`config.mk`:
```
export PLATFORM = asap7
export DESIGN_NAME = syn_anti_alias_job_que
export DESIGN_NICKNAME = d
export VERILOG_FILES = /design/src/rtl/syn_gpu_pkg.sv /design/src/rtl/syn_sdp_ram.sv /design/src/rtl/syn_anti_alias_job_que.sv
export SDC_FILE = /design/constraint.sdc
export NUM_CORES = 1
export LEC_CHECK = 0
export BUFFER_PORTS_ARGS = -buffer_cell BUFx2_ASAP7_75t_R
export CORE_MARGIN = 1
export CORE_UTILIZATION = 40
export CORNER = TC
export DETAILED_ROUTE_END_ITERATION = 12
export HOLD_SLACK_MARGIN = 10.0
export PLACE_DENSITY = 0.58
export SYNTH_ARGS = -nofsm -noshare
export SYNTH_HDL_FRONTEND = slang
export SYNTH_SLANG_ARGS = --single-unit
```
`constraint.sdc`:
```
# times in ps, capacitances in fF
create_clock -name clk_ir -period 470 [get_ports clk_ir]
set_input_delay 23.5 -clock clk_ir [delete_from_list [all_inputs] [get_ports clk_ir]]
set_output_delay 23.5 -clock clk_ir [all_outputs]
set_load 0.5 [all_outputs]
```
`src/rtl/syn_gpu_pkg.sv`:
```
// Shared GPU types: default job field widths, the job record and the
// occupancy-width helper used by queue status counters.
package syn_gpu_pkg;

  localparam int C_X_W   = 10;
  localparam int C_Y_W   = 9;
  localparam int C_PXL_W = 8;
  localparam int C_DEPTH = 16;

  typedef struct packed {
    logic [C_X_W-1:0]   x;
    logic [C_Y_W-1:0]   y;
    logic [C_PXL_W-1:0] pxl;
  } aa_job_t;

  // Occupancy needs one extra bit so that "completely full" is representable.
  function automatic int occ_w(input int depth);
    return $clog2(depth) + 1;
  endfunction

endpackage

```
`src/rtl/syn_sdp_ram.sv`:
```
// Simple dual-port synchronous RAM: one write port, one registered read port.
// Read-during-write to the same address returns the old contents; callers
// that need the new word must forward it themselves.
module syn_sdp_ram
  import syn_gpu_pkg::*;
#(
  parameter int P_W     = $bits(aa_job_t),
  parameter int P_DEPTH = C_DEPTH,
  parameter int P_AW    = $clog2(P_DEPTH)
) (
  input  logic            clk_ir,
  input  logic            wr_en,
  input  logic [P_AW-1:0] wr_addr,
  input  logic [P_W-1:0]  wr_data,
  input  logic [P_AW-1:0] rd_addr,
  output logic [P_W-1:0]  rd_data
);

  logic [P_W-1:0] mem [P_DEPTH];

  // Write port.
  always_ff @(posedge clk_ir) begin
    if (wr_en) begin
      mem[wr_addr] <= wr_data;
    end
  end

  // Registered read port, always enabled.
  always_ff @(posedge clk_ir) begin
    rd_data <= mem[rd_addr];
  end

endmodule

```
`src/rtl/syn_anti_alias_job_que.sv`:
```
// Job queue between the line rasteriser and the anti-alias engine.
// A RAM holds the body of the queue; the head job lives in an output
// register so the engine sees registered data and can pop once per cycle.
module syn_anti_alias_job_que
  import syn_gpu_pkg::*;
#(
  parameter int P_X_W   = C_X_W,
  parameter int P_Y_W   = C_Y_W,
  parameter int P_PXL_W = C_PXL_W,
  parameter int P_DEPTH = C_DEPTH
) (
  input  logic                        clk_ir,
  input  logic                        rst_il,
  input  logic                        push_i,
  input  logic [P_X_W-1:0]            push_x_i,
  input  logic [P_Y_W-1:0]            push_y_i,
  input  logic [P_PXL_W-1:0]          push_pxl_i,
  output logic                        job_que_full_o,
  output logic                        aa_valid_o,
  input  logic                        aa_ready_i,
  output logic [P_X_W-1:0]            aa_x_o,
  output logic [P_Y_W-1:0]            aa_y_o,
  output logic [P_PXL_W-1:0]          aa_pxl_o,
  output logic                        job_que_empty_o,
  output logic [occ_w(P_DEPTH)-1:0]   occ_o,
  output logic [occ_w(P_DEPTH)-1:0]   hwm_o,
  output logic                        ovrflw_o,
  input  logic                        lb_clr_i
);

  localparam int AW = $clog2(P_DEPTH);
  localparam int OW = occ_w(P_DEPTH);

  typedef struct packed {
    logic [P_X_W-1:0]   x;
    logic [P_Y_W-1:0]   y;
    logic [P_PXL_W-1:0] pxl;
  } job_t;

  job_t          push_job;
  job_t          ram_q;
  job_t          head_job;
  job_t          fwd_job_reg;
  job_t          out_job_reg;
  logic          fwd_valid_reg;
  logic          out_valid_reg;
  logic          full_reg;
  logic          empty_reg;
  logic          ovrflw_reg;
  logic [AW-1:0] wptr_reg;
  logic [AW-1:0] rptr_reg;
  logic [AW-1:0] rptr_next;
  logic [OW-1:0] occ_reg;
  logic [OW-1:0] occ_next;
  logic [OW-1:0] hwm_reg;
  logic          push_ok;
  logic          pop;
  logic          ram_empty;
  logic          bypass;
  logic          ram_wr;
  logic          ram_rd;

  assign push_job = {push_x_i, push_y_i, push_pxl_i};

  // Handshake decode, RAM steering and next-state occupancy.
  always_comb begin
    push_ok   = push_i & ~full_reg;
    pop       = out_valid_reg & aa_ready_i;
    // The output register holds one job, so the RAM never holds more than
    // P_DEPTH-1 and equal pointers always mean "RAM empty".
    ram_empty = (wptr_reg == rptr_reg);
    bypass    = push_ok & (~out_valid_reg | (pop & ram_empty));
    ram_wr    = push_ok & ~bypass;
    ram_rd    = pop & ~ram_empty;
    rptr_next = ram_rd ? rptr_reg + AW'(1) : rptr_reg;
    occ_next  = occ_reg + OW'(push_ok) - OW'(pop);
    // A word written on the edge it was being prefetched reads back stale
    // from the RAM; substitute the captured copy instead.
    head_job  = fwd_valid_reg ? fwd_job_reg : ram_q;
  end

  syn_sdp_ram #(
    .P_W     ($bits(job_t)),
    .P_DEPTH (P_DEPTH),
    .P_AW    (AW)
  ) u_ram (
    .clk_ir  (clk_ir),
    .wr_en   (ram_wr),
    .wr_addr (wptr_reg),
    .wr_data (push_job),
    .rd_addr (rptr_next),
    .rd_data (ram_q)
  );

  // Pointers and write-to-prefetch forwarding.
  always_ff @(posedge clk_ir) begin
    if (rst_il) begin
      wptr_reg      <= '0;
      rptr_reg      <= '0;
      fwd_valid_reg <= 1'b0;
      fwd_job_reg   <= '0;
    end else begin
      if (ram_wr) begin
        wptr_reg <= wptr_reg + AW'(1);
      end
      rptr_reg      <= rptr_next;
      fwd_valid_reg <= ram_wr && (wptr_reg == rptr_next);
      fwd_job_reg   <= push_job;
    end
  end

  // Head-of-queue output register: bypass load, reload on pop, or empty.
  always_ff @(posedge clk_ir) begin
    if (rst_il) begin
      out_valid_reg <= 1'b0;
      out_job_reg   <= '0;
    end else if (bypass) begin
      out_valid_reg <= 1'b1;
      out_job_reg   <= push_job;
    end else if (pop) begin
      out_valid_reg <= ~ram_empty;
      if (!ram_empty) begin
        out_job_reg <= head_job;
      end
    end
  end

  // Occupancy, registered full/empty flags, high-water mark and overflow.
  always_ff @(posedge clk_ir) begin
    if (rst_il) begin
      occ_reg    <= '0;
      full_reg   <= 1'b0;
      empty_reg  <= 1'b1;
      hwm_reg    <= '0;
      ovrflw_reg <= 1'b0;
    end else begin
      occ_reg   <= occ_next;
      full_reg  <= (occ_next == OW'(P_DEPTH));
      empty_reg <= (occ_next == '0);
      if (lb_clr_i) begin
        hwm_reg <= occ_next;
      end else if (occ_next > hwm_reg) begin
        hwm_reg <= occ_next;
      end
      // A dropped push outranks a coincident clear.
      if (push_i && full_reg) begin
        ovrflw_reg <= 1'b1;
      end else if (lb_clr_i) begin
        ovrflw_reg <= 1'b0;
      end
    end
  end

  assign aa_valid_o      = out_valid_reg;
  assign aa_x_o          = out_job_reg.x;
  assign aa_y_o          = out_job_reg.y;
  assign aa_pxl_o        = out_job_reg.pxl;
  assign occ_o           = occ_reg;
  assign hwm_o           = hwm_reg;
  assign ovrflw_o        = ovrflw_reg;
  assign job_que_full_o  = full_reg;
  assign job_que_empty_o = empty_reg;

endmodule

```
==> results.sh, run 1 <==
export IMPL_grt_pass1_vias=27877
export IMPL_synth_comb_area_leader="simple AND/OR/NAND/NOR gates"
export IMPL_postSynthCellCount=3188
export IMPL_whs_path_depth=4
export IMPL_clk_pin_slew_ps=20
export IMPL_slew_viol_final=0
export IMPL_synth_compound_area_share_pct=23.1
export IMPL_yosys_area_share_simple_pct=28.8
export IMPL_clk_latency_ps=105
export IMPL_drtIter0Drc=949
export IMPL_core_um2=1000
export IMPL_seq_power_share_pct=49.7
export IMPL_r2r_start="wptr_reg[1]"
export IMPL_cp_arrival_ps=542
export IMPL_min_to="aa_y_o[1]"
export IMPL_finalHoldViolations=0
export IMPL_async_flop_share_pct=0
export IMPL_pin_count=73
export IMPL_synthesis_nets=3221
export IMPL_p_int_mw=2.45
export IMPL_synth_top_area_share_pct=38.8
export IMPL_syn2layout_area_growth_pct=4.22
export IMPL_dominantRegCellSynth="DFFHQNx1"
export IMPL_max_freq_mhz=2200
export IMPL_std_cell_rows=117
export IMPL_fp_dieW_um=33.7
export IMPL_synth_avg_cell_area_um2=0.126
export IMPL_yosysTopAreaCell="DFFHQNx1"
export IMPL_synth_seq_cells=536
export IMPL_ys_seq_area_share_pct=38.8
export IMPL_largest_reg_flops=432
export IMPL_diodes=0
export IMPL_worst_ep_required_time_ps=558
export IMPL_power_density_nw_per_um2=7740
export IMPL_synth_xor_area_share_pct=0.654
export IMPL_worstPathMaxFanout=14
export IMPL_path_buf_inv=2
export IMPL_power_total_mw=3.25
export IMPL_cp_end_kind="flop"
export IMPL_ir_drop_mv=3.47
export IMPL_die_area_um2=1140
export IMPL_p_comb_share_pct=16.8
export IMPL_grt_pass1_wl_um=16000
export IMPL_ys_warn_count=1
export IMPL_die_h_um=33.7
export IMPL_port_buffers=72
export IMPL_r2r_cells=8
export IMPL_rsz0062_at_grt="no"
export IMPL_postPlaceCellArea_um2=397
export IMPL_track_usage_pct=11.0
export IMPL_status="finished, final reports clean"
export IMPL_yosysUniqueCellTypes=38
export IMPL_worst_slew_pin_slew_ps=271
export IMPL_leakagePower_nw=422
export IMPL_drv_cap=0
export IMPL_cts_sinks=536
export IMPL_path_cells="XOR2x1, OR4x1, OA211x2, AND4x1, BUFx6f, NOR2x1, AO21x1, BUFx2"
export IMPL_whs_ps=13.0
export IMPL_vias_per_cell=9.13
export IMPL_cts_buffer_depth=3
export IMPL_cts_made_buffers=30
export IMPL_setup_viol=0
export IMPL_cp_slowest_cell="DFFHQNx1"
export IMPL_drive_above_1_share_pct=27.4
export IMPL_grt_start_max_net_pins=116
export IMPL_clockPowerShare_pct=33.5
export IMPL_min_period_ps=454
export IMPL_start_kind="flop"
export IMPL_synthTopCellsByArea="DFFHQNx1 (39%), AO21x1 (11%), OR3x1 (8.5%), NOR2x1 (7.8%), OA33x2 (7.1%)"
export IMPL_place_congestion=0.556
export IMPL_drc_errors=0
export IMPL_reg2reg_slack_ps=16
export IMPL_vias=31330
export IMPL_slew_headroom_pct=15.2
export IMPL_drt_total_wl_um=11000
export IMPL_start_util_pct=40.3
export IMPL_hp_start="push_y_i[1]"
export IMPL_period_share_pct=96.6
export IMPL_place_ws_ps=-5.11
export IMPL_post_route_util_pct=42.0
export IMPL_multi_input_area_um2=212
export IMPL_finalClockSkew_ps=12.1
export IMPL_final_antenna_net_count=0
export IMPL_path_class="reg -> reg"
export IMPL_sw_frac_of_total_pct=24.8
export IMPL_synth_fa_ha_area_share_pct=0.0506
export IMPL_root_buffer="BUFx8"
export IMPL_fin_area_um2=420
export IMPL_grt_overflow=0
export IMPL_timing_rr_end="u_ram.mem[11][7]"
export IMPL_fin_ws_ps=16.0
export IMPL_nFillCells=4734
export IMPL_hold_path_class="in -> reg"
export IMPL_regArea_um2=156
export IMPL_wl_per_cell_um=3.19
export IMPL_cts_max_level=1
export IMPL_p_sw_mw=0.809
export IMPL_cpPeakStageDelay_ps=89
export IMPL_path_delay_family="simple AND/OR/NAND/NOR gates"
export IMPL_finish_net_count=3149
export IMPL_cts_tree="done"
export IMPL_drt_pre_antenna_iters=4
export IMPL_dpl_hpwl_um=5830
export IMPL_cp_num_cells=8
export IMPL_netlist_area_um2=403
area by class of cell:
type	instances	share of cell area, %
clock buffer	48	3.13
clock inverter	7	0.146
inverter	85	0.902
multi-input combinational	2183	50.5
sequential	536	37.2
tap	293	2.03
timing repair buffer	280	6.06
timing repair:
action / in CTS / in global routing
setup endpoints to repair: 3 / 4
resized for setup: 0 / 0
hold endpoints to repair: 498 / 0
setup buffers: 0 / 1
hold buffers: 126 / 0
pin swaps: 1 / 2
cloned: 0 / 0
kinds of logic after synthesis:
family                     after synthesis
adders and majority gates                1
xor gates and xnor gates                16
buffers and inverters                  469
DFF                                    536
and+or+nand+nor                       1280
AOI/OAI and AO/OA                      886
cells in the final DEF (no fill, tap or decap), types with 2 or more instances in the layout:
master	synthesis	routed
BUFx10	0	9
AO21x1	518	518
XOR2x2	3	3
AO32x1	2	2
BUFx16f	0	28
NOR2x1	358	358
OR2x2	78	78
BUFx2	288	199
XNOR2x2	8	8
BUFx8	0	3
DFFHQNx1	536	534
OA21x2	93	93
BUFx4f	8	7
AND4x1	60	60
INVx2	0	2
AND3x1	22	22
OR3x1	391	391
BUFx24	0	7
AND4x2	3	3
AND2x2	69	69
INVx1	85	82
OAI22x1	5	5
INVx5	0	2
OR5x1	2	2
NAND2x1	195	195
AOI21x1	3	3
AND5x1	78	78
BUFx6f	16	40
NAND3x1	9	9
OA211x2	58	58
XNOR2x1	4	4
AND2x4	3	3
OR4x1	11	11
OA33x2	196	196
INVx3	0	4
OA22x2	7	7
BUFx3	70	35
DFFHQNx3	0	2
worst max path at each step:
stage	startpoint	end	slack [ps]
CTS	job_que_full_o	hwm_o[1]	1
finish	wptr_reg[1]	u_ram.mem[11][7]	16
floorplan	job_que_full_o	hwm_o[0]	32
detailed placement	job_que_full_o	hwm_o[2]	-5
global route	job_que_full_o	hwm_o[1]	2
global placement	job_que_full_o	hwm_o[3]	4
synth_stat cells, drive strengths merged (3+ instances only):
| master | n |
|---|---|
| NOR2 | 359 |
| AND3 | 22 |
| AND5 | 78 |
| OR2 | 78 |
| OA33 | 196 |
| XOR2 | 4 |
| INV | 85 |
| DFFHQN | 536 |
| XNOR2 | 12 |
| NAND2 | 195 |
| OA22 | 7 |
| OR3 | 391 |
| AO21 | 518 |
| OA21 | 93 |
| OA211 | 58 |
| AND4 | 63 |
| AND2 | 72 |
| BUF | 384 |
| OR4 | 11 |
| OAI22 | 5 |
| AOI21 | 3 |
| NAND3 | 9 |
worst register-to-register path, delay by kind of cell (launching register included):
family                    cells  stage delay [ps]
DFF                           1               89
and+or+nand+nor               3              159
buffers and inverters         2               65
AOI/OAI and AO/OA             2               81
xor gates and xnor gates      1               46
power groups by stage:
stage,Combinational (mW),Clock (mW),Sequential (mW)
floorplan,0.461,0,1.65
global placement,0.519,0,1.66
detailed placement,0.523,0,1.66
CTS,0.544,1.10,1.62
global route,0.571,1.13,1.62
finish,0.547,1.09,1.62
through the flow:
step                      setup TNS (ps)  std cells
after floorplan                        0       3188
after global routing                   0       3432
final                                  0       3432
after global placement                 0       3250
after detailed placement           -16.2       3250
after CTS                              0       3431
routing by layer:
layer / vias to the layer above / wire length, um / track usage [%]
M3: 2460 / 5320 / 22.7
M7: - / 0 / 0
M4: 216 / 1130 / 1.89
M6: 0 / 0 / 0
M5: 0 / 219 / 1.41
M1: 11325 / - / -
M2: 17329 / 4280 / 27.1
(Power assumes the default switching activity.)
==> run 2, diff against run 1 <==
ABC_AREA = 1   (was not set)
==> results.sh, run 2 <==
export IMPL_status="finished, final reports clean"
export IMPL_min_period_ps=444
export IMPL_whs_path_depth=5
export IMPL_cts_buffer_depth=3
export IMPL_cpPeakStageDelay_ps=83
export IMPL_cp_slowest_cell="DFFHQNx1"
export IMPL_synthTopCellsByArea="DFFHQNx1 (36%), AOI21x1 (16%), NAND2x1 (11%), AO21x1 (9.4%), OR3x1 (8.8%)"
export IMPL_rsz0062_at_grt="no"
export IMPL_synth_avg_cell_area_um2=0.125
export IMPL_yosysMostFrequentCell="AOI21x1"
export IMPL_yosysTopAreaCell="DFFHQNx1"
export IMPL_hold_path_class="in -> reg"
export IMPL_place_congestion=0.559
export IMPL_syn2layout_area_growth_pct=5.37
export IMPL_r2r_cells=10
export IMPL_drt_pre_antenna_iters=4
export IMPL_synth_seq_cells=536
export IMPL_finish_net_count=3486
export IMPL_gr_usage_m3_pct=23.3
export IMPL_diodes=0
export IMPL_post_cts_resize_count=0
export IMPL_seq_power_share_pct=47.5
export IMPL_drt_total_wl_um=11800
export IMPL_grt_use_m2_pct=28.2
export IMPL_top_usage_layer="M2"
export IMPL_netlist_area_um2=433
export IMPL_yosys_top_cells_count="AOI21x1 (578), DFFHQNx1 (536), NAND2x1 (532), AO21x1 (465), OR3x1 (435)"
export IMPL_worst_ep_required_time_ps=556
export IMPL_path_class="reg -> reg"
export IMPL_crit_start="rptr_reg[0]"
export IMPL_start_kind="flop"
export IMPL_whs_ps=19.3
export IMPL_leakagePower_nw=468
export IMPL_yosysUniqueCellTypes=32
export IMPL_drive_above_1_share_pct=14.1
export IMPL_clockPowerShare_pct=32.8
export IMPL_synthesis_nets=3487
export IMPL_track_usage_pct=11.3
export IMPL_drtIter0Drc=465
export IMPL_power_density_nw_per_um2=7570
export IMPL_period_share_pct=94.5
export IMPL_std_cell_rows=121
export IMPL_min_to="fwd_job_reg[16]"
export IMPL_die_area_um2=1220
export IMPL_cts_max_level=1
export IMPL_layout_common_cells="AOI21x1 (578), DFFHQNx1 (536), NAND2x1 (532), AO21x1 (465), OR3x1 (435)"
export IMPL_fp_dieW_um=34.9
export IMPL_synth_comb_area_leader="compound AO/OA/AOI/OAI gates"
export IMPL_vias=31654
export IMPL_wl_per_cell_um=3.11
export IMPL_p_sw_mw=0.951
export IMPL_async_flop_share_pct=0
export IMPL_dpl_hpwl_um=6610
export IMPL_cp_num_cells=10
export IMPL_root_buffer="BUFx8"
export IMPL_vias_per_cell=8.37
export IMPL_synth_top_area_share_pct=36.1
export IMPL_sw_frac_of_total_pct=27.5
export IMPL_finalSetupTns_ps=0
export IMPL_cp_common_cell="AOI21x1"
export IMPL_path_cells="XOR2x2, NOR2x1, AOI21x1, NAND2x1, BUFx6f, AOI21x1, OAI21x1, AOI21x1, OAI21x1, NAND2x1"
export IMPL_grt_pass1_vias=27821
export IMPL_worst_slew_pin_slew_ps=272
export IMPL_fin_area_um2=457
export IMPL_cts_tree="done"
export IMPL_cts_made_buffers=31
export IMPL_max_freq_mhz=2250
export IMPL_drv_cap=0
export IMPL_path_buf_inv=1
export IMPL_timing_rr_end="u_ram.rd_data[11]"
export IMPL_cp_arrival_ps=530
export IMPL_ir_drop_mv=6.62
export IMPL_cts_sinks=536
export IMPL_grt_start_max_net_pins=83
export IMPL_synth_xor_area_share_pct=0.673
export IMPL_grt_pass1_wl_um=17200
export IMPL_drc_errors=0
export IMPL_use_m4_pct=2.07
export IMPL_postPlaceCellArea_um2=432
export IMPL_clk_latency_ps=114
export IMPL_ys_warn_count=1
export IMPL_reg2reg_slack_ps=26
export IMPL_synth_fa_ha_area_share_pct=0.0471
export IMPL_slew_viol_final=0
export IMPL_yosys_area_share_simple_pct=22.0
export IMPL_largest_reg_flops=432
export IMPL_cp_end_kind="flop"
export IMPL_postSynthCellCount=3454
export IMPL_start_util_pct=40.3
export IMPL_r2r_start="rptr_reg[0]"
export IMPL_ys_seq_area_share_pct=36.1
export IMPL_finalHoldViolations=0
export IMPL_grt_overflow=0
export IMPL_path_delay_family="compound AO/OA/AOI/OAI gates"
export IMPL_port_buffers=72
export IMPL_p_int_mw=2.50
export IMPL_setup_viol=0
export IMPL_slew_headroom_pct=15.0
export IMPL_synth_compound_area_share_pct=33.2
export IMPL_finalClockSkew_ps=18.2
export IMPL_worstPathMaxFanout=59
export IMPL_dominantRegCellSynth="DFFHQNx1"
export IMPL_p_comb_share_pct=19.7
export IMPL_hp_start="push_y_i[8]"
export IMPL_core_um2=1070
export IMPL_clk_pin_slew_ps=21
export IMPL_pin_count=73
export IMPL_die_h_um=34.9
export IMPL_final_antenna_net_count=0
export IMPL_final_common_cell="AOI21x1"
[run 2: cell count changes in the layout (fill, tap and decap cells not counted), moves of 58 or more]
cell     before  now
OR2x2        78    1
OAI21x1       0  282
OA21x2       93   27
NOR2x1      358   46
AND5x1       78    0
OA33x2      196    0
NAND2x1     195  532
AOI21x1       3  578
AND4x1       60    2
OA211x2      58    0
[run 2: area by class of cell]
cell class | count | area [um^2]
repair buffers | 330 | 29.7
multi-input cells | 2450 | 242
flip-flops and latches | 536 | 156
inverters | 104 | 4.78
clock inverters | 5 | 0.685
fillers | 5303 | 618
clock buffers | 52 | 13.9
well taps | 303 | 8.84
[run 2: worst reg2reg max path, stage by stage (launching register included)]
cell and delay, ps:
DFFHQNx1 83, XOR2x2 47, NOR2x1 11, AOI21x1 45, NAND2x1 38, BUFx6f 47, AOI21x1 80, OAI21x1 16
AOI21x1 16, OAI21x1 14, NAND2x1 18
[run 2: what timing repair did]
item	CTS	global route
hold buffers	137	0
setup buffers	0	0
endpoints found under the hold margin	408	0
[run 2: metrics by stage]
step / power (mW) / instances / worst slack [ps] / util, %
2_1_floorplan: 2.24 / 3454 / 52.1 / -
3_3_place_gp: 2.34 / 3586 / 50.1 / 40.2
3_5_place_dp: 2.34 / 3586 / 49.7 / 40.2
4_1_cts: 3.46 / 3780 / 27.6 / 42.5
5_1_grt: 3.54 / 3780 / 7.31 / 42.5
6_report: 3.46 / 3780 / 25.6 / 42.5
[run 2: how the worst max path moves through the flow]
stage | end | slack, ps
floorplan | hwm_o[1] | 52
global placement | u_ram.rd_data[10] | 50
detailed placement | aa_x_o[6] | 50
CTS | hwm_o[1] | 28
global route | hwm_o[1] | 7
finish | u_ram.rd_data[11] | 26
[run 2: power groups by stage]
stage                     combinational, mW  clock [mW]  sequential [mW]
after CTS                             0.680        1.14             1.64
final                                 0.679        1.13             1.64
after global placement                0.650           0             1.69
after detailed placement              0.652           0             1.69
after global routing                  0.714        1.18             1.65
after floorplan                       0.568           0             1.68
[run 2: logic make-up (layout without fill, tap and decap cells)]
group                    after synthesis  in the layout
AO/OA/AOI/OAI                       1354           1354
XOR/XNOR                              18             18
adder cells (fa/ha/maj)                1              1
buffers and inverters                468            491
flip-flops                           536            536
AND/OR/NAND/NOR                     1077           1077
[run 2: routing by layer]
metal	routed length, um	vias to the layer above
M4	1030	117
M5	142	0
M2	4800	18226
M6	0	0
M1	-	11717
M7	0	-
M3	5790	1594
